<file path="src/rtl/enc_snapshot_sched_pkg.sv">
// Shared constants, state encoding and address helpers for the encoder snapshot scheduler.
// Optional build macro: SNAP_TIMESTAMP_EN (timestamp word at snapshot index 15).
package enc_snapshot_sched_pkg;

  localparam logic [3:0] ADDR_MAIN     = 4'h0;
  localparam logic [3:0] OFF_ENC_DATA  = 4'h1;
  localparam logic [3:0] OFF_PER_DATA  = 4'h2;
  localparam logic [3:0] OFF_FREQ_DATA = 4'h3;

  localparam logic [1:0] SNAP_FIELD_ENC  = 2'd0;
  localparam logic [1:0] SNAP_FIELD_PER  = 2'd1;
  localparam logic [1:0] SNAP_FIELD_FREQ = 2'd2;
  localparam logic [3:0] SNAP_TS_IDX     = 4'hF;

  typedef enum logic [1:0] {
    StIdle = 2'd0,
    StHost = 2'd1,
    StSnap = 2'd2,
    StSwap = 2'd3
  } sched_state_e;

  function automatic logic [3:0] field_offset(input logic [1:0] field);
    case (field)
      SNAP_FIELD_ENC:  field_offset = OFF_ENC_DATA;
      SNAP_FIELD_PER:  field_offset = OFF_PER_DATA;
      default:         field_offset = OFF_FREQ_DATA;
    endcase
  endfunction

  // chan is zero-based here; the encoder register map numbers channels from 1.
  function automatic logic [15:0] snap_addr(input logic [1:0] chan, input logic [1:0] field);
    snap_addr = {ADDR_MAIN, 4'h0, {2'b00, chan} + 4'd1, field_offset(field)};
  endfunction

endpackage

</file>
<file path="src/rtl/enc_snapshot_sched_dbuf.sv">
// Ping-pong 2x16x32 snapshot store: writes go to the back bank, reads come from the front bank.
module snap_dbuf (
  input  logic        clk,
  input  logic        reset,
  input  logic        we,
  input  logic [3:0]  waddr,
  input  logic [31:0] wdata,
  input  logic        swap,
  input  logic [3:0]  raddr,
  output logic [31:0] rdata
);

  logic [31:0] mem_q [2][16];
  logic        sel_q;
  logic        back;

  assign back  = ~sel_q;
  assign rdata = mem_q[sel_q][raddr];

  always_ff @(posedge clk) begin
    if (reset) begin
      sel_q <= 1'b0;
      for (int b = 0; b < 2; b++) begin
        for (int w = 0; w < 16; w++) begin
          mem_q[b][w] <= 32'h0;
        end
      end
    end else begin
      if (we) mem_q[back][waddr] <= wdata;
      if (swap) sel_q <= ~sel_q;
    end
  end

endmodule

</file>
<file path="src/rtl/enc_snapshot_sched.sv">
// Shares the encoder read port between a double-buffered snapshot engine and host reads.
// Optional build macro: SNAP_TIMESTAMP_EN.
module enc_snapshot_sched
  import enc_snapshot_sched_pkg::*;
#(
  parameter int unsigned NUM_CHAN = 4,
  parameter int unsigned SEQ_W    = 8
) (
  input  logic             sysclk,
  input  logic             reset,
  input  logic             sample_req,
  input  logic             host_rd,
  input  logic [15:0]      host_raddr,
  output logic             host_ready,
  output logic [31:0]      host_rdata,
  output logic             host_rvalid,
  output logic [15:0]      enc_raddr,
  input  logic [31:0]      enc_rdata,
  input  logic [3:0]       snap_raddr,
  output logic [31:0]      snap_rdata,
  output logic             snap_valid,
  output logic [SEQ_W-1:0] snap_seq,
  output logic             busy,
  output logic             snap_overrun,
  input  logic             clr_overrun
);

  localparam logic [1:0] LastChan = 2'(NUM_CHAN - 1);

  sched_state_e state_q, state_d;
  logic [1:0]   chan_q, chan_d, field_q, field_d;
  logic         pend_q, pend_d;
  logic [15:0]  addr_q, addr_d;
  logic [31:0]  host_rdata_q;
  logic         host_rvalid_q, valid_q, ovr_q, ovr_set;
  logic [SEQ_W-1:0] seq_q;
  logic         host_acc, accept;
  logic         buf_we, buf_swap;
  logic [3:0]   buf_waddr;
  logic [31:0]  buf_wdata;

`ifdef SNAP_TIMESTAMP_EN
  logic [31:0] ts_cnt_q, ts_q;

  always_ff @(posedge sysclk) begin
    if (reset) begin
      ts_cnt_q <= 32'h0;
      ts_q     <= 32'h0;
    end else begin
      ts_cnt_q <= ts_cnt_q + 32'd1;
      if (accept) ts_q <= ts_cnt_q;
    end
  end
`endif

  assign host_ready = ~(pend_q | (state_q == StHost));
  assign host_acc   = host_rd & host_ready;
  assign busy       = (state_q == StSnap);
  assign ovr_set    = sample_req & ((state_q == StSnap) | (state_q == StSwap));

  always_comb begin
    state_d   = state_q;
    chan_d    = chan_q;
    field_d   = field_q;
    pend_d    = pend_q;
    addr_d    = addr_q;
    accept    = 1'b0;
    enc_raddr = 16'h0;
    buf_we    = 1'b0;
    buf_swap  = 1'b0;
    buf_waddr = {chan_q, field_q};
    buf_wdata = enc_rdata;
    unique case (state_q)
      StIdle: begin
        if (sample_req) begin
          accept  = 1'b1;
          state_d = StSnap;
          chan_d  = 2'd0;
          field_d = 2'd0;
          if (host_acc) begin
            pend_d = 1'b1;
            addr_d = host_raddr;
          end
        end else if (host_acc) begin
          state_d = StHost;
          addr_d  = host_raddr;
        end else if (pend_q) begin
          state_d = StHost;
          pend_d  = 1'b0;
        end
      end
      StHost: begin
        enc_raddr = addr_q;
        if (sample_req) begin
          accept  = 1'b1;
          state_d = StSnap;
          chan_d  = 2'd0;
          field_d = 2'd0;
        end else begin
          state_d = StIdle;
        end
      end
      StSnap: begin
        enc_raddr = snap_addr(chan_q, field_q);
        buf_we    = 1'b1;
        if (host_acc) begin
          pend_d = 1'b1;
          addr_d = host_raddr;
        end
        if (field_q == SNAP_FIELD_FREQ) begin
          field_d = 2'd0;
          if (chan_q == LastChan) state_d = StSwap;
          else                    chan_d  = chan_q + 2'd1;
        end else begin
          field_d = field_q + 2'd1;
        end
      end
      StSwap: begin
        buf_swap = 1'b1;
`ifdef SNAP_TIMESTAMP_EN
        buf_we    = 1'b1;
        buf_waddr = SNAP_TS_IDX;
        buf_wdata = ts_q;
`endif
        if (host_acc) addr_d = host_raddr;
        // A waiting host read takes the port straight after the swap.
        if (pend_q | host_acc) begin
          state_d = StHost;
          pend_d  = 1'b0;
        end else begin
          state_d = StIdle;
        end
      end
      default: state_d = StIdle;
    endcase
  end

  always_ff @(posedge sysclk) begin
    if (reset) begin
      state_q       <= StIdle;
      chan_q        <= 2'd0;
      field_q       <= 2'd0;
      pend_q        <= 1'b0;
      addr_q        <= 16'h0;
      host_rdata_q  <= 32'h0;
      host_rvalid_q <= 1'b0;
      valid_q       <= 1'b0;
      seq_q         <= '0;
      ovr_q         <= 1'b0;
    end else begin
      state_q       <= state_d;
      chan_q        <= chan_d;
      field_q       <= field_d;
      pend_q        <= pend_d;
      addr_q        <= addr_d;
      host_rvalid_q <= (state_q == StHost);
      if (state_q == StHost) host_rdata_q <= enc_rdata;
      if (state_q == StSwap) begin
        seq_q   <= seq_q + 1'b1;
        valid_q <= 1'b1;
      end
      ovr_q <= ovr_set | (ovr_q & ~clr_overrun);
    end
  end

  assign host_rdata   = host_rdata_q;
  assign host_rvalid  = host_rvalid_q;
  assign snap_valid   = valid_q;
  assign snap_seq     = seq_q;
  assign snap_overrun = ovr_q;

  snap_dbuf u_dbuf (
    .clk   (sysclk),
    .reset (reset),
    .we    (buf_we),
    .waddr (buf_waddr),
    .wdata (buf_wdata),
    .swap  (buf_swap),
    .raddr (snap_raddr),
    .rdata (snap_rdata)
  );

endmodule
</file>
<file path="config.mk">
export PLATFORM = ihp-sg13g2
export DESIGN_NAME = enc_snapshot_sched
export DESIGN_NICKNAME = d
export VERILOG_FILES = /design/src/rtl/enc_snapshot_sched_pkg.sv /design/src/rtl/enc_snapshot_sched_dbuf.sv /design/src/rtl/enc_snapshot_sched.sv
export SDC_FILE = /design/constraint.sdc
export NUM_CORES = 1
export LEC_CHECK = 0
export ABC_AREA = 1
export BUFFER_PORTS_ARGS = -buffer_cell sg13g2_buf_2
export CORE_UTILIZATION = 40
export CTS_CLUSTER_DIAMETER = 40
export DETAILED_ROUTE_END_ITERATION = 6
export GPL_TIMING_DRIVEN = 0
export PLACE_DENSITY_LB_ADDON = 0.25
export SLEW_MARGIN = 20
export SYNTH_ARGS = -nofsm -noshare
export SYNTH_HDL_FRONTEND = slang
export SYNTH_HIERARCHICAL = 1
export SYNTH_SLANG_ARGS = --single-unit
</file>
<file path="constraint.sdc">
create_clock -name sysclk -period 2.4 [get_ports sysclk]
set_clock_uncertainty 0.2 [all_clocks]
set_input_delay 0.12 -clock sysclk [delete_from_list [all_inputs] [get_ports sysclk]]
set_output_delay 0.12 -clock sysclk [all_outputs]
set_load 0.02 [all_outputs]
</file>
Word-level counts from Yosys, hierarchy flattened
Memory sizes are Yosys's and may differ from the RTL's. A register that Yosys moved wholly into a read port is not among the register bits.
Cells that the tools add are included.
W data, S select, Z words.

cells by class
  bitwise logic cells = 12
  add/sub/neg operators = 4
  reduce and logical (&&, ||, !) cells = 13
  mux-type cells = 38
  eq/ne operators = 13
  order comparisons = 3

operators with widths
  operator               number
  $mux W512              3
  $reduce_or A512 Y1     1
  $bmux W32 S4           1
  $demux W32 S4          1
  $mux W32               3
  $pmux W16 S2           1
  $mux W2                10
  $mux W1                14
  $pmux W2 S2            3
  $ge A5 B5 Y1 const B   2
  $not A4 Y5             2
  $add A8 B1 Y8 const B  1
  $eq A2 B2 Y1 const B   4
  $pmux W2 S4            1
  $ne A2 B1 Y1 const B   3
  $reduce_and A3 Y1      2
  $lt A5 B1 Y1 const B   1
  $add A2 B1 Y2 const B  2
  $eq A2 B1 Y1 const B   2
  $logic_not A2 Y1       2
  $ne A2 B2 Y1 const B   2
  $ne A4 B4 Y1 const B   1
  $or A1 B1 Y1           4
  $reduce_and A2 Y1      2
  11 further kinds       15

storage, ports and cells
  input bits = 57
  RAM bits = 1024
  bits in registers = 67
  output and inout bits = 93
  word-level logic and storage cells = 95
  memories = 1

memories
  name          depth  bits a word  rd ports  clocked after Yosys merged registers in  write ports  line                           RTL
  u_dbuf.mem_q  2      512          1         1                                        2            enc_snapshot_sched_dbuf.sv:13  logic [31:0] mem_q [2][16];

Logic depth before layout (Yosys ltp)
Gate-level depths: netlist of the first run.

  word-level depth = 8
  mapped depth = 16
  depth with buffers taken out = 11

Hierarchy
Netlist of the first run, hierarchy kept.

by module, submodules not included
  module              times used  cells an instance  area an instance (sq um)  sequential area each (sq um)
  snap_dbuf           1           6343               99124.3                   50262.5
  enc_snapshot_sched  1           335                5386.9                    3233.3

Worst setup path before layout of the first run
No wires, ideal clock.

  path kind = register to register
  from = register state_q[1]
  to = memory u_dbuf/mem_q[0][263] in the netlist's numbering
  period minus slack after synthesis = 1.763 ns
  buffers on the path = 5
  arrival time = 1.436 ns
  cell stages (with the launch flop) = 17
  required time = 2.074 ns
  slack = 0.637 ns
  library setup time = 0.126 ns
  path through = dfrbpq_1 -> inv_2 -> nor2_2 -> inv_1 -> nor2_2 -> buf_8 -> inv_4 -> buf_16 -> nor2_2 -> buf_8 -> inv_16 -> nor3_2 -> nor2_2 -> buf_8 -> buf_16 -> nand2_2 -> o21ai_1

RTL lines
  what                    line                           RTL
  from (decl)             enc_snapshot_sched.sv:30       sched_state_e state_q, state_d;
  from (signal assigned)  enc_snapshot_sched.sv:140      state_q <= StIdle;
  from (signal assigned)  enc_snapshot_sched.sv:151      state_q <= state_d;
  to (decl)               enc_snapshot_sched_dbuf.sv:13

Worst setup path after layout of the first run
  from = input snap_raddr[3]
  to = output snap_rdata[18]

on the way
  word-level cells in the longest chain between the ends = 4

ends and longest elaborated chain
  what                                         line                           RTL
  from (decl)                                  enc_snapshot_sched.sv:19       input logic [3:0] snap_raddr,
  $not A4 Y5 (implied by the code)             enc_snapshot_sched_dbuf.sv:18  assign rdata = mem_q[sel_q][raddr];
  $bmux W32 S4                                 enc_snapshot_sched_dbuf.sv:18
  $mux W32 (implied by the code) (2 in a row)  enc_snapshot_sched_dbuf.sv:18
  to (decl)                                    enc_snapshot_sched.sv:20       output logic [31:0] snap_rdata,

Every way passes these cells. The select of a mux whose other input is x is not followed.

==> reports/metrics.csv, run 1 <==
stage,metric,value,unit
layout,fillers,13800,
cts,cts_root_buf,buf_16,
power_and_ir_drop,vdd_ir_drop_max,0.0185,V
logic_synthesis,synth_top_cell_by_area,dfrbpq_1,
setup_path,path_max_fanout,8,
cts,clock-sinks,1092,
global_route,grt.overflow.total,0,
place,hpwl,357,mm
logic_synthesis,synth_top_area_share,51.2,%
detailed_routing,via_per_inst,6.55,
global_route,grt_antenna_before_repair,2,
layout,finalNonFillerCells,9139,
floorplanning,coreArea,259000,sq um
place,place_ws,-1.83,ns
cts,numCtsBuffers,317,
global_route,grt_pass1_wl,573,mm
setup_path,crit_type,primary input to primary output,
cts,clkLatencyLatePin,0.43,ns
timing,setup_viol_count_final,36,
layout,register_area,53500,sq um
cts,cts_tree,done,
setup_path,cp-start-kind,primary input,
floorplanning,dieWidth,546,um
layout,area_growth,35.8,%
logic_synthesis,synth_warnings,4,
floorplanning,num_rows,134,
detailed_routing,wl,444,mm
logic_synthesis,synth_area,105000,sq um
power_and_ir_drop,p_leak,8490,nW
detailed_routing,ant_nets,0,
place,placedCellCount,8439,
layout,final_nets,9013,
logic_synthesis,synth_area_leaders,"dfrbpq_1, nand2_1, o21ai_1",
logic_synthesis,synth_top_flop_cell,dfrbpq_1,
layout,multiInputGateArea,38600,sq um
timing,finalWorstSetupSlack,-0.339,ns
timing,worst_pin_slew,0.668,ns
detailed_routing,drtIter0Drc,7364,
global_route,grt_pass1_vias,54700,
setup_path,crit_path_end_kind,primary output,
detailed_routing,metal4_length,67.9,mm
logic_synthesis,synth_most_common_cell,nand2_1,
logic_synthesis,syn_inst,6678,
cts,ctsLongestPathBuffers,4,
run_status,violations,"max-fanout violations, negative setup slack",
timing,slew_violations,0,
flow_run,max-cap-violations,0,
floorplanning,die_h,546,um
detailed_routing,firstDrtPassIters,5,
setup_path,cp.arrival,2.42,ns
timing,clock.fmax,0.365,GHz
place,numPortBuffers,144,
layout,drive_gt1_share,19.9,%
place,routabilityCongestion,0.654,
timing,min_period,2.74,ns
floorplanning,pin_count,150,
detailed_routing,metal3_length,192,mm
floorplanning,start_util,40.4,%
floorplanning,tap-cell-count,0,
cts,htree_levels,6,
timing,drv_fanout,4,
logic_synthesis,synth_seq_cells,1092,
detailed_routing,metal2_length,165,mm
logic_synthesis,postSynthAreaPerCell,15.7,sq um
floorplanning,die_area,298000,sq um
run_status,status,"finished, violations left",
timing,hold_viol_final,0,
power_and_ir_drop,p_per_area,427,nW/um^2
global_route,grt_max_degree,17,
timing,relSlewSlack,73.4,%
global_route,grt_usage,18.6,%
min_path,hp-class,flop to flop,
timing,rsz0062_at_grt,true,
logic_synthesis,synthTopCellsByCount,"nand2_1, o21ai_1, dfrbpq_1",
timing,post-route-period-util,114,%
detailed_routing,remaining_drc_errors,0,
setup_path,cp_data_required_time,2.08,ns
logic_synthesis,yosysUniqueCellTypes,32,
logic_synthesis,synth_seq_area_share,51.2,%
cts,clk_pin_slew_worst_paths,0.02,ns
detailed_routing,via_count,59800,
setup_path,r2r_setup_slack,-0.02,ns
timing,tns,-6.48,ns
detailed_routing,wl_per_cell,48.6,um
==> timing repair <==
action                                  4_1_cts  5_1_grt
endpoints found under the setup margin     1018      594
pin swaps                                   112      102
setup buffers                                42       45
gates resized for setup                     528      140
hold buffers                                115        0
hold endpoints to repair                    375        0
==> cells in the final DEF, fill, tap and decap left out <==
cell type      count
a21o_1             1
inv_8              4
antennanp         13
and2_1             1
a21oi_1          139
nand2b_2           1
dlygate4sd3_1    115
a21oi_2           10
nand2b_1         212
a221oi_1           1
nor2_1           102
tiehi           1092
buf_4            147
nand2_2          407
buf_8            283
dfrbpq_1        1089
nor2b_1           17
buf_16           450
dfrbpq_2           3
inv_16             2
buf_2            369
inv_1            531
nor2b_2            1
nand3b_1          39
inv_4             45
inv_2             55
o21ai_1         1127
nand3_1          796
buf_1            474
nor3_2            18
nor3_1             8
xor2_1             1
a22oi_1            1
nand2_1         1568
nor2_2            17
==> through the flow <==
stage	power [mW]	cell area, sq um	util [%]	hold slack [ns]
finish	60.7	142000	54.9	0.0851
global route	61.4	142000	54.8	0.00621
CTS	60.0	140000	54.3	0.000961
detailed placement	29.5	118000	45.4	0.0786
global placement	29.1	114000	44.0	0.0749
floorplan	27.6	112000	-	0.0194
==> power by group <==
group          internal [mW]  total (mW)  switching [mW]
clock network           21.9        30.5            8.55
registers               25.3        25.5           0.209
logic                   1.60        4.65            3.05
==> logic make-up (layout without fill, tap and decap cells) <==
logic type,after synthesis,count (layout),share of synthesized area [%]
xor+xnor,1,1,0.0139
compound gates,1279,1279,11.1
simple gates,3187,3187,25.5
buf+inv,1117,2475,12.2
other cells,2,1105,0.0139
flops,1092,1092,51.2
==> critical path, cell delays in order <==
cell     delay (ns)
buf_2          0.13
inv_1          0.05
buf_2          0.17
buf_1          0.26
buf_1          0.35
buf_2          0.39
nand3_1        0.50
nand2_1        0.16
nand2_2        0.10
nand2_2        0.08
buf_8          0.09
==> final cells by class <==
cell class | count | share of cell area, %
repair buffers | 873 | 7.79
plain buffers | 591 | 7.43
flip-flops and latches | 1092 | 37.7
clock buffers | 374 | 11.5
multi-input cells | 4467 | 27.2
inverters | 522 | 2.18
diodes | 13 | 0.0499
clock inverters | 115 | 0.582
tie cells | 1092 | 5.58
==> flip-flops by register name, indices dropped and copies added, names as in the netlist, named ones only <==
name,flops
u_dbuf/mem_q,1024
host_rdata,32
addr_q,16
snap_seq,8
chan_q,2
field_q,2
state_q,2
host_rvalid,1
pend_q,1
snap_overrun,1
snap_valid,1
u_dbuf/sel_q,1
==> final timing paths <==
check	end	from	cells after the start
worst max-delay path	snap_rdata[18]	snap_raddr[3]	11
worst min-delay path	u_dbuf/mem_q[0][438]	u_dbuf/mem_q[0][438]	2
worst max register to register	u_dbuf/mem_q[1][263]	state_q[0]	11
worst min register to register	u_dbuf/mem_q[0][438]	u_dbuf/mem_q[0][438]	2
==> layer usage <==
| layer | global-route usage (%) | up-vias | share of wire, % |
|---|---|---|---|
| Metal5 | 2.27 | - | 4.2 |
| Metal4 | 5.77 | 663 | 15 |
| Metal3 | 30.0 | 5021 | 43 |
| Metal2 | 37.2 | 28100 | 37 |
| Metal1 | - | 26100 | - |
(Power assumes the default switching activity.)
==> run 2, diff against run 1 <==
clock period = 2.95 ns   (was 2.4 ns; I/O delays follow)
==> run 2 against run 1 <==
Compared with the run above:
- the run ends with max-fanout violations unresolved
- die area unchanged
- register-to-register slack better by 0.13 ns
- sequential cell count unchanged
- via count down 1.4%
- first-iteration DRC count down 0.42%
- utilization down 1.8 points
- critical path depth unchanged
- power down 19%
- worst hold slack worse by 0.0010 ns
==> reports/metrics.csv, run 2 (same netlist as run 1, synthesis figures left out) <==
stage,metric,value,unit,change
run_status,violations,max-fanout violations,,
floorplanning,tap-cell-count,0,,unchanged
detailed_routing,wl,439,mm,-1.0%
flow_run,max-cap-violations,0,,unchanged
cts,cts_root_buf,buf_16,,
cts,numCtsBuffers,317,,unchanged
global_route,grt_antenna_before_repair,1,,-1
cts,clkLatencyLatePin,0.43,ns,about the same
global_route,grt_usage,18.5,%,-0.14 points
global_route,grt_pass1_vias,54200,,-0.81%
cts,ctsLongestPathBuffers,4,,unchanged
setup_path,slowest_delay,0.45,ns,-0.05 ns
detailed_routing,firstDrtPassIters,5,,unchanged
floorplanning,start_util,40.4,%,unchanged
setup_path,r2r_setup_slack,0.11,ns,+0.13 ns
setup_path,crit_type,primary input to primary output,,
timing,relSlewSlack,66.7,%,-6.6 points
layout,largest_register_ffs,1024,,unchanged
setup_path,r2r-end,u_dbuf/mem_q[1][133],,
timing,tns,0,ns,+6.48 ns
setup_path,path_cells,"buf_2, inv_1, buf_2, buf_1, buf_1, buf_2, nand3_1, nand2_1, nand2_1, nand2_1, buf_2",,
timing,drv_fanout,2,,-2
setup_path,slowest_stage,nand3_1,,
power_and_ir_drop,p_leak,8620,nW,+1.6%
setup_path,reg2reg_from,state_q[1],,
cts,cts_tree,done,,
layout,drive_gt1_share,18.2,%,-1.6 points
timing,min_period,2.93,ns,
timing,setup_viol_count_final,0,,-100%
place,placed_cell_area,118000,sq um,unchanged
power_and_ir_drop,power.total,49.0,mW,-19%
setup_path,path_buf_inv,7,,unchanged
setup_path,reg2reg_depth,17,,+6
detailed_routing,remaining_drc_errors,0,,unchanged
floorplanning,coreArea,259000,sq um,unchanged
timing,hold_viol_final,0,,unchanged
place,routabilityCongestion,0.654,,unchanged
floorplanning,num_rows,134,,unchanged
timing,clock.fmax,0.342,GHz,
timing,worst_pin_slew,0.834,ns,+0.166 ns
layout,final_cell_mix,"nand2_1, o21ai_1, tiehi",,
detailed_routing,drtIter0Drc,7333,,-0.42%
cts,clk_pin_slew_worst_paths,0.02,ns,about the same
power_and_ir_drop,p_per_area,357,nW/um^2,-17%
min_path,hp-class,flop to flop,,
layout,final_nets,8915,,-1.1%
setup_path,cp_data_required_time,2.60,ns,+0.52 ns
detailed_routing,ant_nets,0,,unchanged
place,numPortBuffers,144,,unchanged
detailed_routing,via_per_inst,6.53,,-0.24%
setup_path,cp-start-kind,primary input,,
min_path,hp-start,u_dbuf/mem_q[1][450],,
timing,slew_violations,0,,unchanged
setup_path,crit_path_end_kind,primary output,,
layout,area_growth,31.4,%,
power_and_ir_drop,vdd_ir_drop_max,0.0203,V,+9.3%
detailed_routing,via_count,59000,,-1.4%
place,hpwl,357,mm,unchanged
layout,fin_area,137000,sq um,-3.2%
global_route,grt_max_degree,17,,unchanged
layout,final_common_cell,nand2_1,,
layout,largest_register,u_dbuf/mem_q,,
global_route,grt_pass1_wl,567,mm,-0.94%
timing,post-route-period-util,99.3,%,
global_route,grt.overflow.total,0,,unchanged
min_path,hold_end,u_dbuf/mem_q[1][450],,
timing,rsz0062_at_grt,true,,
setup_path,cp.arrival,2.58,ns,+0.16 ns
cts,clock-sinks,1092,,unchanged
run_status,status,"finished, violations left",,
floorplanning,pin_count,150,,unchanged
detailed_routing,wl_per_cell,48.6,um,+0.12%
setup_path,critical_path.top_delay_family,buffers and inverters,,
min_path,hold_depth,2,,unchanged
setup_path,crit_top_cell,buf_2,,
floorplanning,dieWidth,546,um,unchanged
cts,htree_levels,6,,unchanged
floorplanning,die_area,298000,sq um,unchanged
setup_path,path_max_fanout,8,,unchanged
floorplanning,die_h,546,um,unchanged
-- run 2: cell count changes in the layout (fill, tap and decap cells not counted), moves of 3 or more --
cell,change
dlygate4sd3_1,-19
buf_4,+19
a21oi_1,+8
antennanp,-8
buf_2,+3
nand2_2,-45
nand2_1,+45
a21oi_2,-8
buf_8,-64
buf_16,-65
buf_1,+28
-- run 2: worst max-delay path by stage --
| stage | slack [ns] | from | to | cells after the start |
|---|---|---|---|---|
| after CTS | -0.02 | flop | snap_rdata[26] | 14 |
| final | 0.02 | snap_raddr[3] | snap_rdata[2] | 11 |
| after detailed placement | -1.28 | state_q[1] | u_dbuf/mem_q[1][343] | 23 |
| after global placement | 0.20 | flop | snap_rdata[1] | 10 |
| after floorplan | 1.19 | state_q[1] | u_dbuf/mem_q[0][263] | 16 |
| after global routing | -0.03 | flop | snap_rdata[15] | 13 |
-- run 2: area by class of cell --
| cell class | count | area [sq um] |
|---|---|---|
| antenna | 5 | 27.2 |
| buffer | 595 | 9810 |
| clock buffer | 374 | 16300 |
| clock inverter | 115 | 826 |
| fill | 14200 | 121000 |
| inverter | 522 | 3060 |
| multi-input combinational | 4467 | 38400 |
| sequential | 1092 | 53500 |
| tie | 1092 | 7930 |
| timing repair buffer | 771 | 7530 |
-- run 2: stage by stage --
step | cells | hold WS [ns] | worst slack (ns) | utilization [%]
final | 9033 | 0.0841 | 0.0220 | 53.1
after floorplan | 7768 | 0.0469 | 1.19 | -
after detailed placement | 8439 | 0.0786 | -1.28 | 45.4
after CTS | 9027 | 0.000153 | -0.0157 | 52.9
after global routing | 9031 | 0.00487 | -0.0348 | 53.1
after global placement | 7912 | 0.0749 | 0.202 | 44.0
-- run 2: what timing repair did --
item                                    CTS  global route
hold buffers                             96             0
gates resized for setup                 192            64
pin swaps                                26            21
setup buffers                             4             1
hold endpoints to repair                342             0
endpoints found under the setup margin  629           400
-- run 2: per-layer routing --
metal / vias to the layer above / wire [um] / track usage [%]
Metal4: 732 / 67800 / 5.81
Metal5: - / 19000 / 2.17
Metal1: 25900 / - / -
Metal2: 27600 / 161000 / 36.6
Metal3: 4837 / 191000 / 30.1
-- run 2: worst register-to-register path, stage by stage, from the launching register on --
cell and delay [ns]:
dfrbpq_2 0.24, inv_2 0.07, nor2_2 0.08, inv_1 0.05
nor2_2 0.06, buf_8 0.08, buf_4 0.11, inv_4 0.04
buf_16 0.07, buf_4 0.12, buf_8 0.11, buf_1 0.20
nor2_1 0.10, buf_4 0.17, inv_4 0.08, buf_2 0.20
buf_1 0.43, o21ai_1 0.26
-- run 2: where the power goes --
part           internal, mW  switching [mW]
clock network          17.8            6.93
logic                  1.06            2.41
registers              20.6           0.170
total                  39.5            9.51
